**config.mk**
```make
export PLATFORM = asap7
export DESIGN_NAME = i2s_receiver
export DESIGN_NICKNAME = d
export VERILOG_FILES = /design/src/rtl/i2s_pkg.sv /design/src/rtl/i2s_clk_gen.sv /design/src/rtl/i2s_receiver.sv
export SDC_FILE = /design/constraint.sdc
export NUM_CORES = 1
export LEC_CHECK = 0
export ABC_AREA = 1
export BUFFER_PORTS_ARGS = -buffer_cell BUFx4_ASAP7_75t_R
export CAP_MARGIN = 20
export CORE_ASPECT_RATIO = 0.5
export CORE_UTILIZATION = 49
export CORNER = BC
export CTS_BUF_LIST = BUFx4_ASAP7_75t_R
export CTS_CLUSTER_DIAMETER = 10
export DETAILED_ROUTE_END_ITERATION = 6
export PLACE_DENSITY = 0.69
export SYNTH_ARGS = -nofsm -noshare
export SYNTH_HDL_FRONTEND = slang
export SYNTH_SLANG_ARGS = --single-unit
```
**constraint.sdc**
```tcl
# times in ps, capacitances in fF
create_clock -name clk_i -period 350 [get_ports clk_i]
set_input_delay 52.5 -clock clk_i [delete_from_list [all_inputs] [get_ports clk_i]]
set_output_delay 52.5 -clock clk_i [all_outputs]
set_load 1 [all_outputs]
```
**src/rtl/i2s_pkg.sv**
```systemverilog
// Shared I2S receiver types and default geometry.
package i2s_pkg;
  localparam int I2S_DATA_WIDTH = 24;
  localparam int I2S_SLOT_BITS  = 24;

  typedef enum logic {
    CH_LEFT  = 1'b0,
    CH_RIGHT = 1'b1
  } channel_e;

  typedef logic [I2S_DATA_WIDTH-1:0] sample_t;
endpackage

```
**src/rtl/i2s_clk_gen.sv**
```systemverilog
// I2S bus clock generator: bclk divider, slot bit counter, lrclk, and the
// bclk edge strobes that line up with the cycle each registered edge appears.
module i2s_clk_gen #(
  parameter int CLK_DIV   = 8,
  parameter int SLOT_BITS = 24,
  localparam int BW       = $clog2(SLOT_BITS)
) (
  input  logic          i_clk,
  input  logic          i_rst,
  input  logic          i_enable,
  output logic          o_bclk,
  output logic          o_lrclk,
  output logic          o_bclk_rise,
  output logic          o_bclk_fall,
  output logic          o_slot_start,
  output logic [BW-1:0] o_bit_cnt
);
  localparam int DIVW = (CLK_DIV > 1) ? $clog2(CLK_DIV) : 1;
  localparam logic [DIVW-1:0] DIV_MAX  = DIVW'(CLK_DIV - 1);
  localparam logic [BW-1:0]   BIT_LAST = BW'(SLOT_BITS - 1);

  logic [DIVW-1:0] r_div;
  logic [BW-1:0]   r_bit;
  logic            r_bclk;
  logic            r_lrclk;
  logic            w_wrap;

  // Strobes are asserted in the cycle whose clock edge moves bclk.
  assign w_wrap       = i_enable && (r_div == DIV_MAX);
  assign o_bclk_rise  = w_wrap && !r_bclk;
  assign o_bclk_fall  = w_wrap && r_bclk;
  assign o_slot_start = o_bclk_fall && (r_bit == BIT_LAST);
  assign o_bclk       = r_bclk;
  assign o_lrclk      = r_lrclk;
  assign o_bit_cnt    = r_bit;

  always_ff @(posedge i_clk or posedge i_rst) begin
    if (i_rst) begin
      r_div   <= '0;
      r_bit   <= '0;
      r_bclk  <= 1'b0;
      r_lrclk <= 1'b0;
    end else if (!i_enable) begin
      r_div   <= '0;
      r_bit   <= '0;
      r_bclk  <= 1'b0;
      r_lrclk <= 1'b0;
    end else begin
      if (w_wrap) begin
        r_div  <= '0;
        r_bclk <= ~r_bclk;
      end else begin
        r_div <= r_div + 1'b1;
      end
      if (o_bclk_fall) begin
        if (o_slot_start) begin
          r_bit   <= '0;
          r_lrclk <= ~r_lrclk;
        end else begin
          r_bit <= r_bit + 1'b1;
        end
      end
    end
  end
endmodule

```
**src/rtl/i2s_receiver.sv**
```systemverilog
// I2S master receiver: drives bclk/lrclk and deserialises Philips-format samples.
// Optional channel tag output enabled by I2S_RECEIVER_CHANNEL_TAG_EN.
module i2s_receiver
  import i2s_pkg::*;
#(
  parameter int CLK_DIV    = 8,
  parameter int DATA_WIDTH = I2S_DATA_WIDTH,
  parameter int SLOT_BITS  = I2S_SLOT_BITS
) (
  input  logic                  clk_i,
  input  logic                  rst_i,
  input  logic                  enable_i,
  input  logic                  audio_data_i,
  output logic [DATA_WIDTH-1:0] audio_data_o,
  output logic                  bclk_o,
  output logic                  lrclk_o,
  output logic                  new_sample_o
`ifdef I2S_RECEIVER_CHANNEL_TAG_EN
  ,
  output logic                  channel_o
`endif
);
  localparam int BW = $clog2(SLOT_BITS);
  localparam logic [BW-1:0] LAST_DATA_BIT = BW'(DATA_WIDTH - 1);

  logic                  w_bclk_rise;
  logic                  w_bclk_fall;
  logic                  w_slot_start;
  logic [BW-1:0]         w_bit_cnt;
  logic [DATA_WIDTH-1:0] w_shift_next;

  logic [DATA_WIDTH-2:0] r_shift;
  logic                  r_first;
  logic                  r_k0;
  logic                  r_done_vld;
  logic [DATA_WIDTH-1:0] r_done_word;
`ifdef I2S_RECEIVER_CHANNEL_TAG_EN
  channel_e              r_done_ch;
`endif

  i2s_clk_gen #(
    .CLK_DIV   (CLK_DIV),
    .SLOT_BITS (SLOT_BITS)
  ) u_clk_gen (
    .i_clk        (clk_i),
    .i_rst        (rst_i),
    .i_enable     (enable_i),
    .o_bclk       (bclk_o),
    .o_lrclk      (lrclk_o),
    .o_bclk_rise  (w_bclk_rise),
    .o_bclk_fall  (w_bclk_fall),
    .o_slot_start (w_slot_start),
    .o_bit_cnt    (w_bit_cnt)
  );

  assign w_shift_next = {r_shift, audio_data_i};

  always_ff @(posedge clk_i or posedge rst_i) begin
    if (rst_i) begin
      r_shift      <= '0;
      r_first      <= 1'b1;
      r_k0         <= 1'b1;
      r_done_vld   <= 1'b0;
      r_done_word  <= '0;
      audio_data_o <= '0;
      new_sample_o <= 1'b0;
`ifdef I2S_RECEIVER_CHANNEL_TAG_EN
      r_done_ch    <= CH_LEFT;
      channel_o    <= 1'b0;
`endif
    end else if (!enable_i) begin
      r_shift      <= '0;
      r_first      <= 1'b1;
      r_k0         <= 1'b1;
      r_done_vld   <= 1'b0;
      r_done_word  <= '0;
      new_sample_o <= 1'b0;
`ifdef I2S_RECEIVER_CHANNEL_TAG_EN
      r_done_ch    <= CH_LEFT;
      channel_o    <= 1'b0;
`endif
    end else begin
      // r_k0 marks that the next bclk rise is the one-bit-delayed LSB slot.
      if (w_slot_start) begin
        r_k0 <= 1'b1;
      end else if (w_bclk_fall) begin
        r_k0 <= 1'b0;
      end
      r_done_vld <= 1'b0;
      if (w_bclk_rise) begin
        if (r_k0) begin
          r_first     <= 1'b0;
          r_done_vld  <= ~r_first;
          r_done_word <= w_shift_next;
          r_shift     <= '0;
`ifdef I2S_RECEIVER_CHANNEL_TAG_EN
          r_done_ch   <= channel_e'(~lrclk_o);
`endif
        end else if (w_bit_cnt <= LAST_DATA_BIT) begin
          r_shift <= w_shift_next[DATA_WIDTH-2:0];
        end
      end
      new_sample_o <= r_done_vld;
      if (r_done_vld) begin
        audio_data_o <= r_done_word;
`ifdef I2S_RECEIVER_CHANNEL_TAG_EN
        channel_o    <= r_done_ch;
`endif
      end
    end
  end
endmodule

```
=== Word-level counts from Yosys, hierarchy flattened ===
Cells that the tools add are included.
Widths: inputs -> output; s select.

* Word-level logic and storage cells: 62
* Input bits: 4
* Register bits: 85
* Output and inout port bits: 27

* Magnitude comparators: 1
* Add/subtract/negate cells: 2
* Reductions and logical operators: 9
* Muxes and demuxes: 27
* Equality and inequality tests: 9
* Bitwise logic cells: 3

{| class="wikitable"
|+ Operators with widths
! kind !! number
|-
| $mux 23 || 4
|-
| $mux 24 || 3
|-
| $mux 1 || 15
|-
| $mux 5 || 3
|-
| $ne 2x1->1 const B || 5
|-
| $reduce_and 2->1 || 4
|-
| $mux 3 || 2
|-
| $ne 3x1->1 const B || 2
|-
| $add 5x1->5 const B || 1
|-
| $eq 5x5->1 const B || 1
|-
| $le 5x5->1 const B || 1
|-
| $logic_and 1x1->1 || 4
|-
| $add 3x1->3 const B || 1
|-
| $eq 3x3->1 const B || 1
|-
| $not 1->1 || 3
|-
| $logic_not 1->1 || 1
|}

=== Logic depth before layout (Yosys ltp) ===
Gate-level depths: netlist (run 1).

* Depth in word-level cells: 7
* Gate-level depth with buffers: 7
* Depth with buffers taken out: 6

=== Modules after synthesis ===
From an unflattened synthesis (run 1), not the netlist that was laid out.

* Cell total of the unflattened synthesis: 437
* Area total of the unflattened synthesis: 64.196 um^2

{| class="wikitable"
|+ By module, submodules not included
! module !! cells an instance !! area an instance (um^2) !! instances !! sequential area each (um^2)
|-
| i2s_receiver || 375 || 55.331 || 1 || 28.431
|-
| i2s_clk_gen || 62 || 8.865 || 1 || 3.791
|}

=== Worst setup path after synthesis (run 1) ===
Ideal clock, no wire load.

* Path kind: reg2reg
* Start: register u_clk_gen.r_div[0]
* End: register r_shift[10]
* Clock period less this slack: 185.3 ps
* Buffers on the path: 2
* Setup slack: 164.7 ps
* Library setup time: 15.0 ps
* Arrival: 170.3 ps
* Required time: 335.0 ps
* Cell stages (with the launch flop): 8
* Cell sequence: DFFASRHQNx1 -> NOR2x1 -> NAND2x2 -> OAI21x1 -> BUFx3 -> BUFx6f -> NAND3x1 -> NAND2x1

* Longest elaborated chain between the ends: 5

{| class="wikitable"
|+ Ends and longest elaborated chain
! what !! line !! text
|-
| start, declared || i2s_clk_gen.sv:22 || <nowiki>logic [DIVW-1:0] r_div;</nowiki>
|-
| start signal, assigned || i2s_clk_gen.sv:53 || <nowiki>r_div <= r_div + 1'b1;</nowiki>
|-
| $eq 3x3->1 || i2s_clk_gen.sv:29 || <nowiki>assign w_wrap = i_enable && (r_div == DIV_MAX);</nowiki>
|-
| $logic_and 1x1->1 || i2s_clk_gen.sv:29 ||
|-
| $logic_and 1x1->1 || i2s_clk_gen.sv:30 || <nowiki>assign o_bclk_rise = w_wrap && !r_bclk;</nowiki>
|-
| $ne 2x1->1 (no source line) || -- ||
|-
| $reduce_and 2->1 (no source line) || -- ||
|-
| end signal, assigned || i2s_receiver.sv:100 || <nowiki>r_shift <= w_shift_next[DATA_WIDTH-2:0];</nowiki>
|-
| end, declared || i2s_receiver.sv:32 || <nowiki>logic [DATA_WIDTH-2:0] r_shift;</nowiki>
|}

No other way between the ends.
A chain may end at the register's enable or synchronous reset.

=== Worst setup path after layout (run 1) ===
* Start: register u_clk_gen.r_div[0]
* End: register r_done_word[11]

* Longest elaborated chain between the ends: 5

{| class="wikitable"
|+ Ends and longest elaborated chain
! what !! line !! text
|-
| $eq 3x3->1 || i2s_clk_gen.sv:29 ||
|-
| $logic_and 1x1->1 || i2s_clk_gen.sv:29 ||
|-
| $logic_and 1x1->1 || i2s_clk_gen.sv:30 ||
|-
| $ne 2x1->1 (no source line) || -- ||
|-
| $reduce_and 2->1 (no source line) || -- ||
|-
| end signal, assigned || i2s_receiver.sv:94 || <nowiki>r_done_word <= w_shift_next;</nowiki>
|-
| end, declared || i2s_receiver.sv:36 || <nowiki>logic [DATA_WIDTH-1:0] r_done_word;</nowiki>
|}

No other way between the ends.

==> results of run 1 <==
-- worst max-delay path by stage --
| stage | startpoint | endpoint | slack (ps) | cells past startpoint |
|---|---|---|---|---|
| floorplan | rst_i | r_first | 73 | 1 |
| global placement | enable_i | audio_data_o[15] | 99 | 8 |
| detailed placement | enable_i | audio_data_o[15] | 95 | 8 |
| CTS | u_clk_gen.r_div[0] | r_done_word[14] | 98 | 6 |
| global route | u_clk_gen.r_div[0] | r_done_word[18] | 83 | 6 |
| finish | u_clk_gen.r_div[0] | r_done_word[11] | 88 | 6 |
-- state kept, by name, summed over array words and instances (netlist names) --
register	flops
audio_data_o	24
new_sample_o	1
r_done_vld	1
r_done_word	24
r_first	1
r_k0	1
r_shift	23
u_clk_gen.o_bclk	1
u_clk_gen.o_bit_cnt	5
u_clk_gen.o_lrclk	1
u_clk_gen.r_div	3
-- routing by layer --
layer | vias to the layer above | global-route usage [%]
M2 | 2185 | 18.5
M7 | - | 0
M3 | 167 | 11.7
M4 | 16 | 2.84
M1 | 1508 | -
M5 | 0 | 1.50
M6 | 0 | 0
-- final cells by class --
class | count | area (µm²)
Clock buffer | 9 | 0.919
Multi-Input combinational cell | 278 | 28.0
Tie cell | 85 | 3.72
Inverter | 43 | 1.92
Sequential cell | 85 | 32.2
Timing Repair Buffer | 39 | 3.97
Clock inverter | 6 | 0.758
Fill cell | 696 | 53.6
Tap cell | 58 | 1.69
-- metrics by stage --
step / instance area (µm²) / cells
6_report: 73.2 / 603
5_1_grt: 73.2 / 603
4_1_cts: 73.2 / 603
3_5_place_dp: 71.6 / 588
3_3_place_gp: 71.6 / 588
2_1_floorplan: 68.2 / 520
-- critical path, delay by kind of cell, from the launching register on --
family                 cells  cell delay (ps)
AO/OA/AOI/OAI              2               71
flip-flops                 1               55
AND/OR/NAND/NOR            3               52
buffers and inverters      1               45
-- placed cells by master (no fill, tap or decap), drive strengths merged --
cell	synthesis	layout
AND3	2	2
TIEHI	1	85
NAND3	43	43
NAND2	57	57
AO21	77	77
OR4	6	6
AND2	4	4
NOR2	77	77
INV	43	48
AOI21	6	6
BUF	29	48
OAI21	4	4
NOR3	1	1
CKINVDC	0	1
DFFASRHQN	85	85
OA21	1	1
-- report_power, final --
part / internal (W) / switching [W]
sequential: 0.000236 / 0.00000539
clock: 0.0000739 / 0.000137
combinational: 0.0000212 / 0.0000472
-- kinds of logic after synthesis --
logic type / share of synthesized area, %
other: 0.0677
flip-flops: 49.9
AO/OA/AOI/OAI: 12.4
buffers and inverters: 6.62
AND/OR/NAND/NOR: 31.0
==> flow_metrics.py, run 1 <==
metrics = {
    "outcome": {
        "status": "complete, no violations",
    },
    "clock_tree": {
        "clock_latency_ps": 49,
        "ctsHoldBuffers": 0,
        "htreeDepth": 3,
        "clk_pin_slew_ps": 19,
        "post_cts_resized": 0,
        "cts_buffers": 9,
        "clockBufferDepth": 2,
        "cts_setup_buffers": 0,
        "cts_tree": "done",
        "clockRootBuffer": "BUFx4",
        "cts_sinks": 85,
    },
    "timing": {
        "min_period_ps": 262,
        "hold_violations": 0,
        "rsz0062_at_grt": "no",
        "fmax_mhz": 3810,
        "tns_ps": 0,
        "hold_ws_ps": 25.6,
        "finClkSkew_ps": 3.30,
        "setup_viol": 0,
        "worst_pin_slew_ps": 153,
        "fin_crit_sh_pct": 74.9,
        "slew_headroom_pct": 52.1,
        "drv_slew": 0,
        "worst_slack_ps": 87.8,
    },
    "min_path": {
        "worst_hold_path.endpoint": "u_clk_gen.o_lrclk",
        "worstHoldPathCells": 3,
        "hp-class": "in2reg",
        "min_from": "enable_i",
    },
    "detailed_routing": {
        "top_layer": "M5",
        "post_drt_wl_per_cell_um": 1.64,
        "drt_pass1_iterations": 3,
        "wl_um": 989,
        "via_per_inst": 6.43,
        "wl_m2_um": 453,
        "antenna_left": 0,
        "drt_iter0_drc": 108,
        "m3WireLength_um": 427,
        "route.detailed.drc": 0,
        "routed-via-count": 3876,
        "wl_m4_um": 95,
    },
    "setup_path": {
        "start_kind": "flip-flop",
        "critPathKind": "reg2reg",
        "slowest_stage": "DFFASRHQNx1",
        "r2r-start": "u_clk_gen.r_div[0]",
        "arrival_ps": 297,
        "slowest_delay_ps": 55,
        "cp_data_required_time_ps": 385,
        "crit_chain": "NOR2x1 > NAND2x2 > OAI21x1 > BUFx6f > AO21x1 > NAND2x1",
        "rr_worst_depth": 6,
        "ff2ff_setup_slack_ps": 88,
        "critPathCaptureType": "flip-flop",
        "r2r-end": "r_done_word[11]",
        "critPathMaxFanout": 63,
    },
    "global_route": {
        "gr-total-overflow": 0,
        "track_usage_pct": 6.98,
        "grt_max_degree": 64,
        "grt_pass1_vias": 3400,
        "grt_pass1_wl_mm": 1.64,
    },
    "placed_design": {
        "gp_congestion": 0.555,
        "dp_slack_ps": 95.4,
        "port_buffers": 30,
        "hpwl_um": 668,
    },
    "logic_synthesis": {
        "synth_top_area_share_pct": 49.9,
        "post_synth.cell_area_avg_um2": 0.148,
        "async_flop_share_pct": 100,
        "synth_top_cell_by_area": "DFFASRHQNx1",
        "synth_cell_types": 19,
        "yosys_warnings": 1,
        "synth_commonest_cells": "DFFASRHQNx1, AO21x1, NOR2x1",
        "syn_inst": 436,
        "synthTopCellsByArea": "DFFASRHQNx1, NAND3x1, AO21x1, NOR2x1, NAND2x1",
        "synth_area_um2": 64.6,
        "ys_seq_area_share_pct": 49.9,
        "synth.most_common_cell": "DFFASRHQNx1",
        "ys_ff_latch": 85,
        "synth_ff_type": "DFFASRHQNx1",
    },
    "power_and_ir_drop": {
        "total_power_w": 0.000520,
        "p_leak_nw": 29.8,
        "ir_worst_vdd_uv": 3160,
        "p_per_area_nw_per_um2": 7100,
    },
    "layout": {
        "diodes": 0,
        "areaGrowthSynthToFinish_pct": 13.4,
        "drive_gt1_share_pct": 11.7,
        "nets": 545,
        "fin_util_pct": 57.7,
    },
    "floorplan": {
        "dieArea_um2": 184,
        "core_area_um2": 127,
        "ios": 31,
        "start_util_pct": 50.9,
        "chipWidth_um": 18.2,
        "rows": 29,
        "fp.dieH_um": 10.1,
    },
    "job": {
        "cap_violations": 0,
    },
}
Power figures use the tool's default switching activity.
==> run 2, diff against run 1 <==
ABC_AREA = 0   (was 1)
clock period = 270 ps   (was 350 ps; I/O delays follow)
==> flow_metrics.py, run 2 <==
metrics = {
    "clock_tree": {
        "clockRootBuffer": "BUFx4",
        "cts_tree": "done",
        "post_cts_resized": 0,
        "ctsHoldBuffers": 0,
        "cts_buffers": 9,
        "clockBufferDepth": 2,
        "cts_setup_buffers": 0,
        "clk_pin_slew_ps": 19,
        "cts_sinks": 85,
        "htreeDepth": 3,
        "clock_latency_ps": 48,
    },
    "timing": {
        "worst_pin_slew_ps": 118,
        "fin_crit_sh_pct": 74.3,
        "setup_viol": 0,
        "min_period_ps": 201,
        "finClkSkew_ps": 2.96,
        "hold_violations": 0,
        "worst_slack_ps": 69.4,
        "slew_headroom_pct": 63.2,
        "rsz0062_at_grt": "no",
        "tns_ps": 0,
        "fmax_mhz": 4990,
        "drv_slew": 0,
    },
    "logic_synthesis": {
        "ys_seq_area_share_pct": 56.0,
        "yosys_warnings": 1,
        "ys_ff_latch": 85,
        "post_synth.cell_area_avg_um2": 0.146,
        "synth_ff_type": "DFFASRHQNx1",
        "synthTopCellsByArea": "DFFASRHQNx1, OA21x2, INVx1, OA211x2, AND3x1",
        "synth.most_common_cell": "DFFASRHQNx1",
        "synth_commonest_cells": "DFFASRHQNx1, INVx1, OA21x2",
        "syn_inst": 393,
        "synth_area_um2": 57.6,
        "synth_top_area_share_pct": 56.0,
        "synth_top_cell_by_area": "DFFASRHQNx1",
        "synth_cell_types": 23,
        "async_flop_share_pct": 100,
    },
    "detailed_routing": {
        "via_per_inst": 6.29,
        "antenna_left": 0,
        "drt_pass1_iterations": 4,
        "post_drt_wl_per_cell_um": 1.57,
        "routed-via-count": 3521,
        "wl_um": 877,
        "route.detailed.drc": 0,
        "drt_iter0_drc": 101,
    },
    "placed_design": {
        "dp_slack_ps": 77.5,
        "hpwl_um": 577,
        "port_buffers": 30,
        "gp_congestion": 0.529,
    },
    "floorplan": {
        "fp.dieH_um": 9.66,
        "core_area_um2": 116,
        "ios": 31,
        "dieArea_um2": 167,
        "start_util_pct": 49.8,
        "rows": 28,
        "chipWidth_um": 17.3,
    },
    "setup_path": {
        "crit_chain": "NOR3x1 > OA211x2 > BUFx6f > NOR2x1 > OA21x2",
        "arrival_ps": 235,
        "cp_data_required_time_ps": 304,
        "cp_top_family": "flip-flops",
        "r2r-start": "u_clk_gen.r_div[0]",
        "crit_path_start": "u_clk_gen.r_div[0]",
        "critPathKind": "reg2reg",
        "start_kind": "flip-flop",
        "slowest_delay_ps": 60,
        "critPathCaptureType": "flip-flop",
        "path_buf_inv": 1,
        "slowest_stage": "DFFASRHQNx1",
        "critPathMaxFanout": 46,
    },
    "power_and_ir_drop": {
        "p_leak_nw": 33.7,
        "swShare_pct": 34.9,
        "p_seq_share_pct": 46.6,
        "combPwrFrac_pct": 6.9,
        "p_per_area_nw_per_um2": 8640,
        "ir_worst_vdd_uv": 2870,
        "internal_power_w": 0.000372,
        "pwr-share-clk_pct": 46.6,
        "switching_power_w": 0.000200,
    },
    "layout": {
        "top_regs": "audio_data_o x24, r_done_word x24, r_shift x23",
        "drive_gt1_share_pct": 28.0,
        "areaGrowthSynthToFinish_pct": 14.9,
        "nets": 503,
        "diodes": 0,
        "final_cell_mix": "DFFASRHQNx1, TIEHIx1, INVx1",
    },
    "outcome": {
        "status": "complete, no violations",
    },
    "global_route": {
        "grt_pass1_vias": 3158,
        "grt_pass1_wl_mm": 1.49,
        "track_usage_pct": 6.94,
        "grt_max_degree": 84,
        "gr-total-overflow": 0,
    },
    "job": {
        "cap_violations": 0,
    },
    "min_path": {
        "hp-class": "in2async",
    },
}
## run 2: cell count changes in the layout (fill, tap and decap cells not counted), sizes merged, moves of 2 or more
cell	before	now
NOR2	77	27
AND3	2	30
NAND2	57	27
AO21	77	23
INV	48	85
OA211	0	26
OA21	1	50
OR3	0	3
NAND3	43	0
AOI21	6	0
XOR2	0	2
OR4	6	2
## run 2: logic make-up (layout without fill, tap and decap cells)
group | after synthesis | after routing | share of synthesized area (%)
other cells | 1 | 85 | 0.0760
flops | 85 | 85 | 56.0
buf+inv | 106 | 133 | 10.0
compound gates | 102 | 102 | 18.2
xor+xnor | 3 | 3 | 0.861
simple gates | 96 | 96 | 14.8
## run 2: area by class of cell
type,count,area (µm²)
Fill cell,648,49.4
Sequential cell,85,32.2
Multi-Input combinational cell,201,19.5
Timing Repair Buffer,38,4.05
Tie cell,85,3.72
Inverter,79,3.48
Tap cell,56,1.63
Clock buffer,10,1.02
Clock inverter,6,0.467
## run 2: per-layer routing
metal	share of wire (%)	routed length (µm)	track usage (%)
M7	0	0	0
M6	0	0	0
M5	1.9	17	1.09
M4	9.1	80	3.13
M3	44	390	12.7
M2	44	387	17.2
## run 2: power by group through the flow
stage | registers (W) | logic (W) | clock network [W]
floorplan | 0.000274 | 0.0000363 | 0
global placement | 0.000275 | 0.0000392 | 0
detailed placement | 0.000275 | 0.0000391 | 0
CTS | 0.000266 | 0.0000392 | 0.000271
global route | 0.000266 | 0.0000425 | 0.000283
finish | 0.000266 | 0.0000393 | 0.000266
## run 2: metrics by stage
| step | instance area, µm² | util, % | hold WS [ps] | total power [W] | instances |
|---|---|---|---|---|---|
| after global placement | 64.6 | 56.0 | 37.5 | 0.000314 | 544 |
| after detailed placement | 64.6 | 56.0 | 38.9 | 0.000314 | 544 |
| after floorplan | 61.2 | - | 36.5 | 0.000310 | 477 |
| after global routing | 66.1 | 57.2 | 16.8 | 0.000591 | 560 |
| final | 66.1 | 57.2 | 16.7 | 0.000572 | 560 |
| after CTS | 66.1 | 57.2 | 15.9 | 0.000576 | 560 |
## run 2: path summary, 6_finish.rpt
check,end,depth (start not counted),slack (ps)
worst max-delay path,r_shift[18],5,69
worst min-delay path,r_shift[0],2,17
worst max register to register,r_shift[18],5,69
worst min register to register,r_first,1,39
max in group asynchronous,audio_data_o[21],3,189
min in group clk_i,r_shift[0],3,22
## run 2: worst reg2reg max path, stage delays in order, from the launching register on
cell and delay (ps):
DFFASRHQNx1 60, NOR3x1 20, OA211x2 31, BUFx6f 21, NOR2x1 37, OA21x2 19
==> run 3, diff against run 2 <==
PLACE_DENSITY = 0.71   (was 0.69)
clock period = 180 ps   (was 270 ps; I/O delays follow)
==> flow_metrics.py, run 3 (synthesized netlist as in run 2, its figures left out) <==
metrics = {
    "outcome": {
        "status": "complete, no violations",
    },
    "timing": {
        "min_period_ps": 173,
        "worst_pin_slew_ps": 67.7,
        "fmax_mhz": 5780,
        "hold_violations": 0,
        "tns_ps": 0,
        "drv_slew": 0,
        "fin_crit_sh_pct": 96.2,
        "rsz0062_at_grt": "no",
        "setup_viol": 0,
        "hold_ws_ps": 2.92,
        "finClkSkew_ps": 3.50,
        "slew_headroom_pct": 78.9,
    },
    "floorplan": {
        "core_area_um2": 116,
        "start_util_pct": 49.8,
        "rows": 28,
        "fp.dieH_um": 9.66,
        "ios": 31,
        "dieArea_um2": 167,
        "chipWidth_um": 17.3,
    },
    "clock_tree": {
        "ctsHoldBuffers": 1,
        "post_cts_resized": 0,
        "cts_buffers": 9,
        "cts_setup_buffers": 0,
        "clk_pin_slew_ps": 21,
        "cts_tree": "done",
        "cts_sinks": 85,
        "clockRootBuffer": "BUFx4",
        "clockBufferDepth": 2,
        "clock_latency_ps": 48,
        "htreeDepth": 3,
    },
    "global_route": {
        "gr-total-overflow": 0,
        "grt_pass1_wl_mm": 1.46,
        "track_usage_pct": 6.90,
        "grt_pass1_vias": 3044,
        "grt_max_degree": 48,
    },
    "detailed_routing": {
        "wl_m4_um": 91,
        "drt_pass1_iterations": 4,
        "routed-via-count": 3560,
        "antenna_left": 0,
        "route.detailed.drc": 0,
        "m3WireLength_um": 376,
        "post_drt_wl_per_cell_um": 1.53,
        "drt_iter0_drc": 148,
        "wl_um": 881,
        "wl_m2_um": 395,
        "via_per_inst": 6.17,
    },
    "setup_path": {
        "rr_worst_depth": 4,
        "cp_top_family": "simple AND/OR/NAND/NOR gates",
        "cp.depth": 4,
        "path_buf_inv": 1,
        "critPathKind": "reg2reg",
        "critPathCaptureType": "flip-flop",
        "cp-endpoint": "r_k0",
        "crit_chain": "OR4x1 > OR4x1 > OA211x2 > INVx2",
        "r2r-end": "r_k0",
        "r2r-start": "u_clk_gen.r_div[1]",
        "path_common_cell": "OR4x1",
        "ff2ff_setup_slack_ps": 7,
        "start_kind": "flip-flop",
        "critPathMaxFanout": 5,
        "arrival_ps": 210,
        "crit_path_start": "u_clk_gen.r_div[1]",
        "slowest_delay_ps": 51,
        "cp_data_required_time_ps": 217,
        "slowest_stage": "DFFASRHQNx1",
    },
    "job": {
        "cap_violations": 0,
    },
    "power_and_ir_drop": {
        "p_per_area_nw_per_um2": 12800,
        "total_power_w": 0.000871,
        "ir_worst_vdd_uv": 3360,
        "p_leak_nw": 35.7,
    },
    "placed_design": {
        "hpwl_um": 626,
        "gp_congestion": 0.559,
        "dp_cells": 561,
        "port_buffers": 30,
    },
    "min_path": {
        "hp-class": "in2async",
    },
    "layout": {
        "instances_no_fill": 577,
        "fin_util_pct": 58.8,
        "drive_gt1_share_pct": 30.3,
        "final_cell_mix": "DFFASRHQNx1, TIEHIx1, INVx1",
        "diodes": 0,
        "nets": 521,
        "fill_cells": 628,
        "areaGrowthSynthToFinish_pct": 18.0,
        "top_regs": "audio_data_o x24, r_done_word x24, r_shift x23",
    },
}
==> run 3: through the flow <==
stage	setup WS (ps)	cell area [µm²]
global placement	12.0	66.1
detailed placement	9.86	66.1
global route	2.32	67.9
floorplan	-1.34	61.3
CTS	7.63	67.9
finish	6.92	67.9
==> run 3: routing by layer <==
| metal | part of all wire (%) | track usage [%] |
|---|---|---|
| M6 | 0 | 0 |
| M4 | 10 | 2.52 |
| M3 | 43 | 11.9 |
| M2 | 45 | 18.0 |
| M5 | 1.9 | 1.61 |
| M7 | 0 | 0 |
==> run 3: worst min-delay path by stage <==
stage | end | depth (start not counted)
floorplan | r_first | 1
global placement | r_first | 1
detailed placement | r_first | 1
CTS | audio_data_o[7] | 3
global route | new_sample_o | 3
finish | audio_data_o[7] | 3
==> run 3: worst reg2reg max path, stage by stage, from the launching register on <==
cell	delay [ps]
DFFASRHQNx1	51
OR4x1	40
OR4x1	35
OA211x2	30
INVx2	5
==> run 3: where the power goes <==
group / internal, W / switching [W]
Combinational: 0.0000178 / 0.0000501
Sequential: 0.000394 / 0.00000276
Clock: 0.000144 / 0.000263
==> run 3: cell type report <==
class / instances / area, µm² / share of cell area [%]
Clock buffer: 9 / 0.919 / 1.35
Clock inverter: 6 / 0.773 / 1.14
Inverter: 79 / 3.48 / 5.13
Multi-Input combinational cell: 201 / 19.5 / 28.8
Sequential cell: 85 / 32.2 / 47.5
Tap cell: 56 / 1.63 / 2.40
Tie cell: 85 / 3.72 / 5.48
Timing Repair Buffer: 56 / 5.61 / 8.27
